--- src/rtl/dmem_rr_arbiter.sv ---
// Round-robin arbiter that shares one data-memory port among per-core cache controllers.
// One owner is granted and holds the port for MEM_LATENCY cycles; priority rotates on completion.
module dmem_rr_arbiter #(
  parameter int NUM_CORES   = 2,
  parameter int ADDR_W      = 32,
  parameter int DATA_W      = 32,
  parameter int MEM_LATENCY = 2
) (
  input  logic                          clk,
  input  logic                          reset,
  input  logic [NUM_CORES-1:0]          core_req,
  input  logic [NUM_CORES-1:0]          core_we,
  input  logic [NUM_CORES*ADDR_W-1:0]   core_addr,
  input  logic [NUM_CORES*DATA_W-1:0]   core_wdata,
  output logic [NUM_CORES-1:0]          core_gnt,
  output logic [NUM_CORES-1:0]          core_done,
  output logic [DATA_W-1:0]             core_rdata,
  output logic                          mem_en,
  output logic                          mem_we,
  output logic [ADDR_W-1:0]             mem_addr,
  output logic [DATA_W-1:0]             mem_wdata,
  input  logic [DATA_W-1:0]             mem_rdata,
  output logic                          busy
);

  localparam int IDX_W = (NUM_CORES > 1) ? $clog2(NUM_CORES) : 1;
  localparam int CNT_W = (MEM_LATENCY > 1) ? $clog2(MEM_LATENCY) : 1;

  typedef enum logic [0:0] {
    ST_IDLE   = 1'b0,
    ST_ACCESS = 1'b1
  } state_t;

  state_t                 state_r;
  logic [IDX_W-1:0]       owner_r;
  logic [IDX_W-1:0]       rr_ptr_r;
  logic [CNT_W-1:0]       cnt_r;
  logic [NUM_CORES-1:0]   gnt_r;
  logic [NUM_CORES-1:0]   done_r;
  logic [DATA_W-1:0]      rdata_r;
  logic                   mem_en_r;
  logic                   mem_we_r;
  logic [ADDR_W-1:0]      mem_addr_r;
  logic [DATA_W-1:0]      mem_wdata_r;

  logic                   found_s;
  logic [IDX_W-1:0]       winner_s;
  logic [IDX_W-1:0]       cand_s;

  // (base + off) mod NUM_CORES, valid for base < NUM_CORES and off <= NUM_CORES
  function automatic logic [IDX_W-1:0] wrap_add(input logic [IDX_W-1:0] base,
                                                input logic [IDX_W:0]   off);
    logic [IDX_W:0] sum;
    sum = {1'b0, base} + off;
    if (sum >= (IDX_W+1)'(NUM_CORES)) begin
      sum = sum - (IDX_W+1)'(NUM_CORES);
    end else begin
      sum = sum;
    end
    return IDX_W'(sum);
  endfunction

  // Circular scan starting at rr_ptr: first requesting core wins
  always_comb begin
    found_s  = 1'b0;
    winner_s = '0;
    cand_s   = '0;
    for (int k = 0; k < NUM_CORES; k++) begin
      cand_s = wrap_add(rr_ptr_r, (IDX_W+1)'(k));
      if (!found_s && core_req[cand_s]) begin
        found_s  = 1'b1;
        winner_s = cand_s;
      end else begin
        found_s  = found_s;
      end
    end
  end

  // Arbitration FSM with registered grant/done pulses and memory command
  always_ff @(posedge clk) begin
    if (reset) begin
      state_r     <= ST_IDLE;
      owner_r     <= '0;
      rr_ptr_r    <= '0;
      cnt_r       <= '0;
      gnt_r       <= '0;
      done_r      <= '0;
      rdata_r     <= '0;
      mem_en_r    <= 1'b0;
      mem_we_r    <= 1'b0;
      mem_addr_r  <= '0;
      mem_wdata_r <= '0;
    end else begin
      gnt_r  <= '0;
      done_r <= '0;
      case (state_r)
        ST_IDLE: begin
          if (found_s) begin
            state_r         <= ST_ACCESS;
            owner_r         <= winner_s;
            cnt_r           <= CNT_W'(MEM_LATENCY - 1);
            gnt_r[winner_s] <= 1'b1;
            mem_en_r        <= 1'b1;
            mem_we_r        <= core_we[winner_s];
            mem_addr_r      <= core_addr[int'(winner_s)*ADDR_W +: ADDR_W];
            mem_wdata_r     <= core_wdata[int'(winner_s)*DATA_W +: DATA_W];
          end else begin
            state_r <= ST_IDLE;
          end
        end
        ST_ACCESS: begin
          if (cnt_r != CNT_W'(0)) begin
            cnt_r <= cnt_r - CNT_W'(1);
          end else begin
            // Completion: rotate priority past the finishing owner
            state_r         <= ST_IDLE;
            done_r[owner_r] <= 1'b1;
            rr_ptr_r        <= wrap_add(owner_r, (IDX_W+1)'(1));
            if (!mem_we_r) begin
              rdata_r <= mem_rdata;
            end else begin
              rdata_r <= rdata_r;
            end
            mem_en_r    <= 1'b0;
            mem_we_r    <= 1'b0;
            mem_addr_r  <= '0;
            mem_wdata_r <= '0;
          end
        end
        default: begin
          state_r     <= ST_IDLE;
          mem_en_r    <= 1'b0;
          mem_we_r    <= 1'b0;
          mem_addr_r  <= '0;
          mem_wdata_r <= '0;
        end
      endcase
    end
  end

  assign core_gnt   = gnt_r;
  assign core_done  = done_r;
  assign core_rdata = rdata_r;
  assign mem_en     = mem_en_r;
  assign mem_we     = mem_we_r;
  assign mem_addr   = mem_addr_r;
  assign mem_wdata  = mem_wdata_r;
  assign busy       = (state_r == ST_ACCESS);

endmodule

--- config.mk ---
export PLATFORM = asap7
export DESIGN_NAME = dmem_rr_arbiter
export DESIGN_NICKNAME = d
export VERILOG_FILES = /design/src/rtl/dmem_rr_arbiter.sv
export SDC_FILE = /design/constraint.sdc
export NUM_CORES = 1
export LEC_CHECK = 0
export BUFFER_PORTS_ARGS = -buffer_cell BUFx2_ASAP7_75t_R
export CAP_MARGIN = 40
export CORE_ASPECT_RATIO = 0.7
export CORE_MARGIN = 1
export CORE_UTILIZATION = 39
export CORNER = BC
export CTS_BUF_LIST = BUFx16f_ASAP7_75t_R
export CTS_CLUSTER_DIAMETER = 25
export CTS_CLUSTER_SIZE = 24
export DETAILED_ROUTE_END_ITERATION = 7
export GPL_TIMING_DRIVEN = 0
export PLACE_DENSITY = 0.7
export SLEW_MARGIN = 30
export SYNTH_ARGS = -nofsm -noshare
export SYNTH_HDL_FRONTEND = slang
export SYNTH_SLANG_ARGS = --single-unit
--- constraint.sdc ---
# times in ps, capacitances in fF
create_clock -name clk -period 190 [get_ports clk]
set_input_delay 19 -clock clk [delete_from_list [all_inputs] [get_ports clk]]
set_output_delay 19 -clock clk [all_outputs]
set_load 10 [all_outputs]
== Word-level counts from Yosys, hierarchy flattened ==
Index checks and enable logic that the tools add are counted.

* Register bits after elaboration: 106
* Output and inout port bits: 103

* Add/sub/neg operators: 6
* $lt $le $gt $ge: 9
* Equal/unequal tests: 2
* Shift operators: 2
* Mux-type cells: 32
* Bitwise logic cells: 4
* Reduce and logical (&&, ||, !) cells: 10

{| class="wikitable"
|+ Operators with widths
! kind !! count
|-
| $pmux 32 s2 || 2
|-
| $shiftx 64x7->32 || 2
|-
| $mux 32 || 3
|-
| $mux 1 || 21
|-
| $lt 1x2->1 const B || 4
|-
| $pmux 1 s2 || 4
|-
| $reduce_and 2->1 || 3
|-
| $reduce_or 3->1 || 2
|-
| $add 1x1->2 const B || 2
|-
| $ge 2x2->1 const B || 2
|-
| $ne 2x2->1 const B || 2
|-
| $not 1->1 || 4
|-
| $sub 1x1->1 const B || 4
|-
| $logic_and 1x1->1 || 3
|-
| $reduce_and 3->1 || 1
|-
| $demux 1 s1 || 2
|-
| $ge 1x1->1 const B || 2
|-
| $ge 1x2->1 const B || 1
|-
| $logic_not 1->1 || 1
|}

== Depth between registers and ports, before layout ==
Gate-level depths: netlist of run 1.

* Depth after elaboration: 12
* Depth in mapped cells: 7
* Mapped depth without buffers: 4

== Least setup slack after synthesis of run 1 ==
Ideal clock, no wire load.

* Path type: reg-to-reg
* Start: register mem_we_r, in the netlist mem_we
* End: register rdata_r[10], in the netlist core_rdata[10]
* Arrival: 163.4 ps
* Required time: 174.8 ps
* Setup slack: 11.4 ps
* Stages on the path, launching flop included: 7
* Buffers on the path: 2
* Cells stage by stage: DFFHQNx1 > INVx1 > OR3x1 > BUFx3 > BUFx4f > NAND2x1 > OA211x2

* Cells in the longest elaborated chain, start to end: 2

{| class="wikitable"
|+ Ends and longest elaborated chain
! item !! RTL line !! text
|-
| from (decl) || 42 || <nowiki>logic mem_we_r;</nowiki>
|-
| from (signal assigned) || 104 || <nowiki>mem_we_r <= core_we[winner_s];</nowiki>
|-
| $not 1->1 (no source line) || n/a ||
|-
| $reduce_and 3->1 (no source line) || n/a ||
|-
| to (signal assigned) || 120 || <nowiki>rdata_r <= mem_rdata;</nowiki>
|-
| to (signal assigned) || 122 || <nowiki>rdata_r <= rdata_r;</nowiki>
|-
| to (decl) || 40 || <nowiki>logic [DATA_W-1:0] rdata_r;</nowiki>
|}

Every way passes these cells.
A chain may end at the register's enable or synchronous reset.

== Final worst setup path of run 1 ==
* Start: register cnt_r
* End: register rdata_r[25], in the netlist core_rdata[25]

* Cells in the longest elaborated chain, start to end: 2

{| class="wikitable"
|+ Ends and longest elaborated chain
! item !! RTL line !! text
|-
| from (decl) || 37 || <nowiki>logic [CNT_W-1:0] cnt_r;</nowiki>
|-
| from (signal assigned) || 101 || <nowiki>cnt_r <= CNT_W'(MEM_LATENCY - 1);</nowiki>
|-
| from (signal assigned) || 113 || <nowiki>cnt_r <= cnt_r - CNT_W'(1);</nowiki>
|-
| $not 1->1 (no source line) || n/a ||
|-
| $reduce_and 3->1 (no source line) || n/a ||
|}

Every way passes these cells.

==> qor.yml, run 1 <==
synthesis:
  synth_seq_cells: 106
  syn_area_sq_um: 64.6
  avgSynthCellArea_sq_um: 0.133
  synthArstFlopShare_pct: 0
  synth_top_area_share_pct: 47.8
  synth_nets: 651
  netlist_top_cells_area: "DFFHQNx1 48%, AO32x1 23%, INVx1 7.2%"
  yosysWarnings: 1
  synthFlopType: "DFFHQNx1"
  synth_cell_types: 20
  ys_seq_area_share_pct: 47.8
  synth.most_common_cell: "AO32x1"
  synth_common_cells: "130 x AO32x1, 107 x INVx1, 106 x DFFHQNx1, 37 x BUFx2, 35 x NAND2x1"
  synthCells: 485
  synth.largest_area_cell: "DFFHQNx1"
global_route:
  use_m4_pct: 5.05
  grtUsageTotal_pct: 9.82
  grt_max_degree: 17
  busiest_layer: "M2"
  grt_use_m3_pct: 17.8
  grtUsagem2_pct: 21.4
  grt_pass1_wl_mm: 2.82
  grt_overflow: 0
  grt_pass1_vias: 5851
die:
  num_rows: 39
  core_area_sq_um: 161
  ios: 269
  initial_utilization_pct: 40.0
  die_w_um: 17.4
  die_h_um: 12.8
  die_area_sq_um: 222
setup_path:
  cp.required_ps: 220
  crit_path_end_kind: "flip-flop"
  worstSetupPathType: "reg -> reg"
  cp-start-kind: "flip-flop"
  crit_fanout: 10
  arrival_ps: 201
outcome:
  outcome: "finished, final reports clean"
clocking:
  cts.sinks: 106
  h-tree-depth: 3
  numCtsBuffers: 9
  cts_resized: 0
  path_clk_slew_ps: 11
  clk_latency_ps: 37
  cts_tree: "done"
  clockBufferDepth: 2
  cts_setup_buffers: 0
  holdBufCountCts: 16
  cts_root_buffer: "BUFx16f"
cells_and_area:
  n_antenna_cell: 0
  num-fill-cells: 873
  multiInputGateArea_sq_um: 24.0
  drive_above_1_share_pct: 50.9
  nets: 957
  regArea_sq_um: 30.9
  syn2layout_area_growth_pct: 42.7
route:
  vias: 6135
  wl_per_cell_um: 2.17
  wirelength_mm: 1.90
  dr.pass1.iters: 4
  antenna_left: 0
  avgViaCountPerCell: 7.02
  drt_iter0_drc: 147
  drc: 0
sta:
  fin_crit_ps: 171
  tightest_slew_ps: 40.5
  rsz0062_at_grt: "no"
  slew_viol_final: 0
  max_freq_mhz: 5850
  fin_crit_sh_pct: 89.9
  relSlewSlack_pct: 87.3
  finClkSkew_ps: 2.49
  finalHoldViolations: 0
  hold_ws_ps: 1.04
  setup_viol: 0
  setup_tns_ps: 0
worst_hold_path:
  hp-class: "in -> reg"
place:
  gp_congestion: 0.559
  io_buffers: 268
  dp.final_hpwl_mm: 1.50
power:
  max-vdd-ir-drop_v: 0.0109
  p_total_mw: 2.57
  power.leakage_nw: 53.6
  powerDensity_nw_per_um2: 27900
run:
  max-cap-violations: 0
==> worst paths after layout <==
| check | start | end | slack, ps | cells past startpoint |
|---|---|---|---|---|
| min reg2reg | owner_r$_SDFFE_PP0P_ | core_done[0]$_SDFF_PP0_ | 42 | 1 |
| min | mem_rdata[9] | core_rdata[9]$_SDFFE_PP0P_ | 1 | 2 |
| max reg2reg | cnt_r$_SDFFE_PP0P_ | core_rdata[25]$_SDFFE_PP0P_ | 19 | 6 |
| max | cnt_r$_SDFFE_PP0P_ | core_rdata[25]$_SDFFE_PP0P_ | 19 | 6 |
==> cells in the final DEF (no fill, tap or decap), types with 3 or more instances in the layout <==
master	instances
OA211x2	33
AND2x2	5
BUFx4f	3
BUFx16f	11
BUFx6f	12
DFFHQNx1	106
INVx1	109
BUFx2	332
AO32x1	130
AND3x1	3
NAND2x1	35
==> stage by stage <==
stage	instance area, sq um	instances	utilization [%]	setup WS, ps
final	92.2	874	57.1	19.2
after global routing	92.2	874	57.1	14.6
after CTS	91.4	863	56.6	19.0
after detailed placement	86.5	831	53.5	15.6
after global placement	86.5	831	53.5	16.6
after floorplan	64.6	485	-	11.4
==> state kept, by name (all words and copies together), names as in the netlist, 2 cells and up <==
signal / count
core_done: 2
core_rdata: 32
core_gnt: 2
mem_wdata: 32
mem_addr: 32
==> kinds of logic (layout without fill, tap and decap cells) <==
logic type             after synthesis  after routing  synth area share, %
AOI/OAI and AO/OA                  170            170                 30.7
buffers and inverters              162            473                 15.0
DFF                                106            106                 47.8
and+or+nand+nor                     47             47                 6.45
==> layer usage <==
metal / wire length, um / share of wire [%] / up-vias
M1: - / - / 2378
M2: 694 / 37 / 3086
M7: 0 / 0 / -
M5: 147 / 7.7 / 0
M6: 0 / 0 / 0
M3: 816 / 43 / 506
M4: 242 / 13 / 165
==> where the power goes <==
| part | internal [mW] | switching (mW) | total, mW |
|---|---|---|---|
| sequential | 0.948 | 0.0342 | 0.982 |
| combinational | 0.279 | 0.449 | 0.728 |
| clock | 0.534 | 0.330 | 0.864 |
==> layout make-up <==
type	instances	area share, %
flip-flops and latches	106	33.5
inverters	108	5.14
repair buffers	295	23.3
well taps	78	2.47
multi-input cells	217	26.0
clock buffers	11	3.82
plain buffers	54	5.39
clock inverters	5	0.316
==> critical path, stage by stage (launching register included) <==
cell      delay [ps]
DFFHQNx1          51
INVx1             10
OR3x1             21
BUFx3             21
BUFx4f            24
NAND2x1           11
OA211x2           21
(Power assumes the default switching activity.)
==> inputs of run 2 (changes only) <==
--- a/config.mk
+++ b/config.mk
@@ -16,7 +16,7 @@
 export CTS_CLUSTER_SIZE = 24
 export DETAILED_ROUTE_END_ITERATION = 7
 export GPL_TIMING_DRIVEN = 0
-export PLACE_DENSITY = 0.7
+export PLACE_DENSITY = 0.79
 export SLEW_MARGIN = 30
 export SYNTH_ARGS = -nofsm -noshare
 export SYNTH_HDL_FRONTEND = slang
==> run 2 against run 1 <==
Critical endpoint is now core_rdata[12]$_SDFFE_PP0P_. Combinational power barely moved. Non-clock buffer count fell by 5. Clock skew rose by 0.59 ps. Largest power group unchanged. Sequential cell count did not move. Power fell by 2.5%. Clock-buffer cell count fell by 1.
==> qor.yml, run 2 (synthesized netlist as in run 1, its figures left out) <==
power:
  clkPwrFrac_pct: 31.9  # -1.7 points
  netSwitchingPower_uw: 800  # -1.7%
  p_total_mw: 2.51  # -2.5%
  swShare_pct: 31.9  # +0.27 points
  seq_power_share_pct: 39.2  # +1.0 points
  max-vdd-ir-drop_v: 0.0106  # -2.8%
  power.leakage_nw: 53.0  # -1.1%
  powerDensity_nw_per_um2: 27400  # -1.7%
  p_int_mw: 1.71  # -2.9%
  comb_power_share_pct: 28.9  # +0.6 points
setup_path:
  crit_path_end_kind: "flip-flop"
  path_cells: "INVx1 > OR3x1 > BUFx3 > BUFx4f > NAND2x1 > OA211x2"
  cp_slowest_cell: "DFFHQNx1"
  max_stage_delay_ps: 52  # about the same
  worst-path-buf-inv: 3  # unchanged
  arrival_ps: 200  # about the same
  cp.required_ps: 218  # -2 ps
  worstSetupPathType: "reg -> reg"
  cp-start-kind: "flip-flop"
  crit_fanout: 10  # unchanged
  cp_top_family: "buffers and inverters"
die:
  die_area_sq_um: 222  # unchanged
  die_w_um: 17.4  # unchanged
  die_h_um: 12.8  # unchanged
  num_rows: 39  # unchanged
  ios: 269  # unchanged
  core_area_sq_um: 161  # unchanged
  initial_utilization_pct: 40.0  # unchanged
sta:
  fin_crit_sh_pct: 90.5  # +0.60 points
  fin_crit_ps: 172  # +1.14 ps
  rsz0062_at_grt: "no"
  relSlewSlack_pct: 86.9  # -0.39 points
  setup_viol: 0  # unchanged
  setup_ws_ps: 18.0  # -1.14 ps
  finClkSkew_ps: 3.08  # +0.587 ps
  setup_tns_ps: 0  # unchanged
  slew_viol_final: 0  # unchanged
  tightest_slew_ps: 41.8  # +1.25 ps
  finalHoldViolations: 0  # unchanged
  max_freq_mhz: 5810  # -0.66%
global_route:
  grt_max_degree: 16  # -1
  grtUsageTotal_pct: 9.92  # +0.10 points
  grt_pass1_vias: 5646  # -3.5%
  grt_overflow: 0  # unchanged
  grt_pass1_wl_mm: 2.84  # +0.78%
clocking:
  cts_setup_buffers: 0  # unchanged
  holdBufCountCts: 19  # +3
  clk_latency_ps: 38  # about the same
  cts.sinks: 106  # unchanged
  clockBufferDepth: 2  # unchanged
  cts_resized: 0  # unchanged
  cts_root_buffer: "BUFx16f"
  numCtsBuffers: 9  # unchanged
  path_clk_slew_ps: 11  # about the same
  h-tree-depth: 3  # unchanged
  cts_tree: "done"
route:
  dr.pass1.iters: 4  # unchanged
  route.m3.wl_um: 765  # -6.3%
  avgViaCountPerCell: 7.19  # +2.5%
  wl_m4_um: 290  # +20%
  drt-m2-wl_um: 681  # -1.9%
  drc: 0  # unchanged
  wl_per_cell_um: 2.18  # about the same
  vias: 6238  # +1.7%
  drt_iter0_drc: 162  # +10%
  antenna_left: 0  # unchanged
  wirelength_mm: 1.89  # -0.74%
place:
  dp.final_hpwl_mm: 1.47  # -1.7%
  post-place-ws_ps: 17.3  # +1.75 ps
  io_buffers: 268  # unchanged
  gp_congestion: 0.584  # +4.6%
cells_and_area:
  drive_above_1_share_pct: 50.4  # -0.44 points
  syn2layout_area_growth_pct: 41.5
  nets: 952  # -0.52%
  layout.cells.most_common_list: "327 x BUFx2, 130 x AO32x1, 109 x INVx1"
  final_common_cell: "BUFx2"
  n_antenna_cell: 0  # unchanged
worst_hold_path:
  hp-class: "in -> reg"
outcome:
  outcome: "finished, final reports clean"
run:
  max-cap-violations: 0  # unchanged
## run 2: worst reg2reg max path, stage by stage, from the launching register on
cell      delay (ps)
DFFHQNx1          52
INVx1             10
OR3x1             21
BUFx3             21
BUFx4f            27
NAND2x1           12
OA211x2           20
## run 2: through the flow
step	cells	util [%]	hold slack, ps	area [sq um]
detailed placement	831	53.5	29.1	86.5
global placement	831	53.5	29.2	86.5
floorplan	485	-	14.3	64.6
finish	867	56.7	1.61	91.5
CTS	864	56.5	0.133	91.3
global route	867	56.7	0.148	91.5
## run 2: final timing paths
kind                                                start                     endpoint  slack (ps)  cells after the start
worst max-delay path                   cnt_r$_SDFFE_PP0P_  core_rdata[12]$_SDFFE_PP0P_          18                      6
worst min-delay path                         mem_rdata[3]   core_rdata[3]$_SDFFE_PP0P_           2                      2
worst max register to register         cnt_r$_SDFFE_PP0P_  core_rdata[12]$_SDFFE_PP0P_          18                      6
worst min register to register  mem_addr[12]$_SDFFE_PP0P_    mem_addr[12]$_SDFFE_PP0P_          43                      2
## run 2: area by class of cell
type,instances,area [sq um]
Buffer,54,4.97
Clock buffer,10,3.21
Clock inverter,4,0.219
Fill cell,822,70.0
Inverter,108,4.74
Multi-Input combinational cell,217,24.0
Sequential cell,106,30.9
Tap cell,78,2.27
Timing Repair Buffer,290,21.1
## run 2: power by group through the flow
stage	Clock (mW)	Combinational, mW	Sequential (mW)
after floorplan	0	0.523	1.00
after global placement	0	0.712	1.00
after detailed placement	0	0.714	1.00
after CTS	0.808	0.725	0.984
after global routing	0.831	0.750	0.985
final	0.801	0.726	0.983
## run 2: routing by layer
layer / part of all wire, % / global-route usage (%) / vias to the layer above
M7: 0 / 0 / -
M6: 0 / 0 / 0
M5: 7.9 / 4.74 / 0
M4: 15 / 5.61 / 167
M3: 41 / 16.7 / 583
M2: 36 / 22.3 / 3122
M1: - / - / 2366
==> inputs of run 3 (changes only) <==
--- a/config.mk
+++ b/config.mk
@@ -7,7 +7,7 @@
 export LEC_CHECK = 0
 export BUFFER_PORTS_ARGS = -buffer_cell BUFx2_ASAP7_75t_R
 export CAP_MARGIN = 40
-export CORE_ASPECT_RATIO = 0.7
+export CORE_ASPECT_RATIO = 1.75
 export CORE_MARGIN = 1
 export CORE_UTILIZATION = 39
 export CORNER = BC
==> constraint.sdc (replaced) <==
# times in ps, capacitances in fF
create_clock -name clk -period 200 [get_ports clk]
set_input_delay 20 -clock clk [delete_from_list [all_inputs] [get_ports clk]]
set_output_delay 20 -clock clk [all_outputs]
set_load 10 [all_outputs]
==> run 3 against run 2 <==
Sequential share of layout area decreased by 0.56 points. Clock skew increased by 0.53 ps. First-iteration DRC count increased by 9.3%. Critical path type unchanged. Highest routed layer unchanged.
==> qor.yml, run 3 (synthesized netlist as in run 1, its figures left out) <==
outcome:
  outcome: "finished, final reports clean"
power:
  powerDensity_nw_per_um2: 26400  # -3.6%
  power.leakage_nw: 53.4  # +0.59%
  max-vdd-ir-drop_v: 0.00838  # -21%
setup_path:
  crit_fanout: 10  # unchanged
  reg2reg_from: "cnt_r$_SDFFE_PP0P_"
  r2r_cells: 6  # unchanged
  worstSetupPathType: "reg -> reg"
  arrival_ps: 200  # about the same
  crit_path_end_kind: "flip-flop"
  reg2reg_slack_ps: 28  # +10 ps
  cp.required_ps: 228  # +10 ps
  cp-start-kind: "flip-flop"
  r2r-end: "core_rdata[12]$_SDFFE_PP0P_"
die:
  initial_utilization_pct: 40.0  # -0.079 points
  die_area_sq_um: 223  # +0.54%
  num_rows: 62  # +59%
  die_h_um: 19.0  # +49%
  core_area_sq_um: 162  # +0.20%
  ios: 269  # unchanged
  die_w_um: 11.7  # -33%
route:
  wirelength_mm: 1.88  # -0.21%
  drt_iter0_drc: 177  # +9.3%
  wl_per_cell_um: 2.07  # -5.0%
  avgViaCountPerCell: 6.63  # -7.9%
  dr.pass1.iters: 4  # unchanged
  antenna_left: 0  # unchanged
  drc: 0  # unchanged
  vias: 6038  # -3.2%
sta:
  finClkSkew_ps: 3.61  # +0.527 ps
  slew_viol_final: 0  # unchanged
  tightest_slew_ps: 41.1  # -0.728 ps
  setup_tns_ps: 0  # unchanged
  max_freq_mhz: 5800  # -0.22%
  finalHoldViolations: 0  # unchanged
  fin_crit_ps: 172  # +0.381 ps
  relSlewSlack_pct: 87.2  # +0.23 points
  rsz0062_at_grt: "no"
  setup_viol: 0  # unchanged
  fin_crit_sh_pct: 86.2  # -4.3 points
  hold_ws_ps: 1.54  # -0.0687 ps
clocking:
  path_clk_slew_ps: 12  # about the same
  cts_tree: "done"
  clockBufferDepth: 2  # unchanged
  cts.sinks: 106  # unchanged
  cts_setup_buffers: 0  # unchanged
  h-tree-depth: 3  # unchanged
  cts_root_buffer: "BUFx16f"
  numCtsBuffers: 9  # unchanged
  clk_latency_ps: 39  # +2 ps
global_route:
  grt_max_degree: 18  # +2
  grt_overflow: 0  # unchanged
  grtUsageTotal_pct: 9.93  # about the same
  grt_pass1_vias: 5659  # +0.23%
  grt_pass1_wl_mm: 2.84  # about the same
worst_hold_path:
  hp-class: "in -> reg"
  hold_depth: 2  # unchanged
  holdCritStartpoint: "mem_rdata[20]"
  min_to: "core_rdata[20]$_SDFFE_PP0P_"
cells_and_area:
  multiInputGateArea_sq_um: 24.0  # unchanged
  regArea_sq_um: 30.9  # unchanged
  layout.cells.most_common_list: "323 x BUFx2, 130 x AO32x1, 108 x INVx1"
  nets: 948  # -0.42%
  n_antenna_cell: 0  # unchanged
  drive_above_1_share_pct: 50.4  # about the same
  num-fill-cells: 836  # +1.7%
  final_common_cell: "BUFx2"
  syn2layout_area_growth_pct: 43.9
run:
  max-cap-violations: 0  # unchanged
place:
  dp.final_hpwl_mm: 1.50  # +2.0%
  io_buffers: 268  # unchanged
  gp_congestion: 0.578  # -1.0%
-- run 3: changes by cell type in the layout (fill, tap and decap cells not counted) --
cell     before  now
BUFx2       327  323
BUFx16f      10   11
INVx6         0    1
INVx1       109  108
INVx5         0    1
-- run 3: layer usage --
metal | wire (um) | up-vias | GRT usage (%)
M1 | - | 2360 | -
M2 | 592 | 3043 | 18.7
M3 | 918 | 483 | 20.5
M4 | 228 | 152 | 4.36
M5 | 142 | 0 | 5.03
M6 | 0 | 0 | 0
M7 | 0 | - | 0
-- run 3: layout make-up --
type | count | area share, %
sequential | 106 | 33.2
buffer | 54 | 5.34
inverter | 108 | 5.09
clock inverter | 5 | 0.423
multi-input combinational | 217 | 25.8
clock buffer | 11 | 3.79
tap | 124 | 3.89
timing repair buffer | 286 | 22.4
-- run 3: critical path, cell delays in order (launching register included) --
cell	delay [ps]
DFFHQNx1	52
INVx1	9
OR3x1	21
BUFx3	21
BUFx4f	23
NAND2x1	10
OA211x2	20
-- run 3: worst max path at each step --
stage	start	cells after the start	endpoint	slack, ps
6_report	cnt_r$_SDFFE_PP0P_	6	core_rdata[12]$_SDFFE_PP0P_	28
5_1_grt	cnt_r$_SDFFE_PP0P_	6	core_rdata[12]$_SDFFE_PP0P_	21
4_1_cts	cnt_r$_SDFFE_PP0P_	6	core_rdata[12]$_SDFFE_PP0P_	30
3_5_place_dp	cnt_r$_SDFFE_PP0P_	6	core_rdata[12]$_SDFFE_PP0P_	27
3_3_place_gp	rr_ptr_r$_SDFFE_PP0P_	5	mem_addr[3]$_SDFFE_PP0P_	26
2_1_floorplan	mem_we$_SDFFE_PP0P_	6	core_rdata[10]$_SDFFE_PP0P_	21
-- run 3: repair_timing --
action                                  in CTS  in global routing
gates resized for setup                      0                  0
hold buffers                                 4                 14
endpoints found under the setup margin       0                  0
endpoints found under the hold margin        5                 14
-- run 3: power by group --
| group | switching (mW) | total [mW] | internal, mW |
|---|---|---|---|
| clock network | 0.331 | 0.842 | 0.512 |
| logic | 0.424 | 0.686 | 0.262 |
| registers | 0.0321 | 0.931 | 0.899 |
-- run 3: stage by stage --
| step | cell area (sq um) | worst slack (ps) | power (mW) | utilization (%) | instances |
|---|---|---|---|---|---|
| after floorplan | 64.6 | 21.4 | 1.45 | - | 485 |
| after global placement | 87.8 | 26.4 | 1.63 | 54.3 | 877 |
| after detailed placement | 87.8 | 27.2 | 1.63 | 54.3 | 877 |
| after CTS | 92.0 | 30.2 | 2.47 | 56.9 | 897 |
| after global routing | 93.0 | 20.9 | 2.51 | 57.5 | 911 |
| final | 93.0 | 27.6 | 2.46 | 57.5 | 911 |
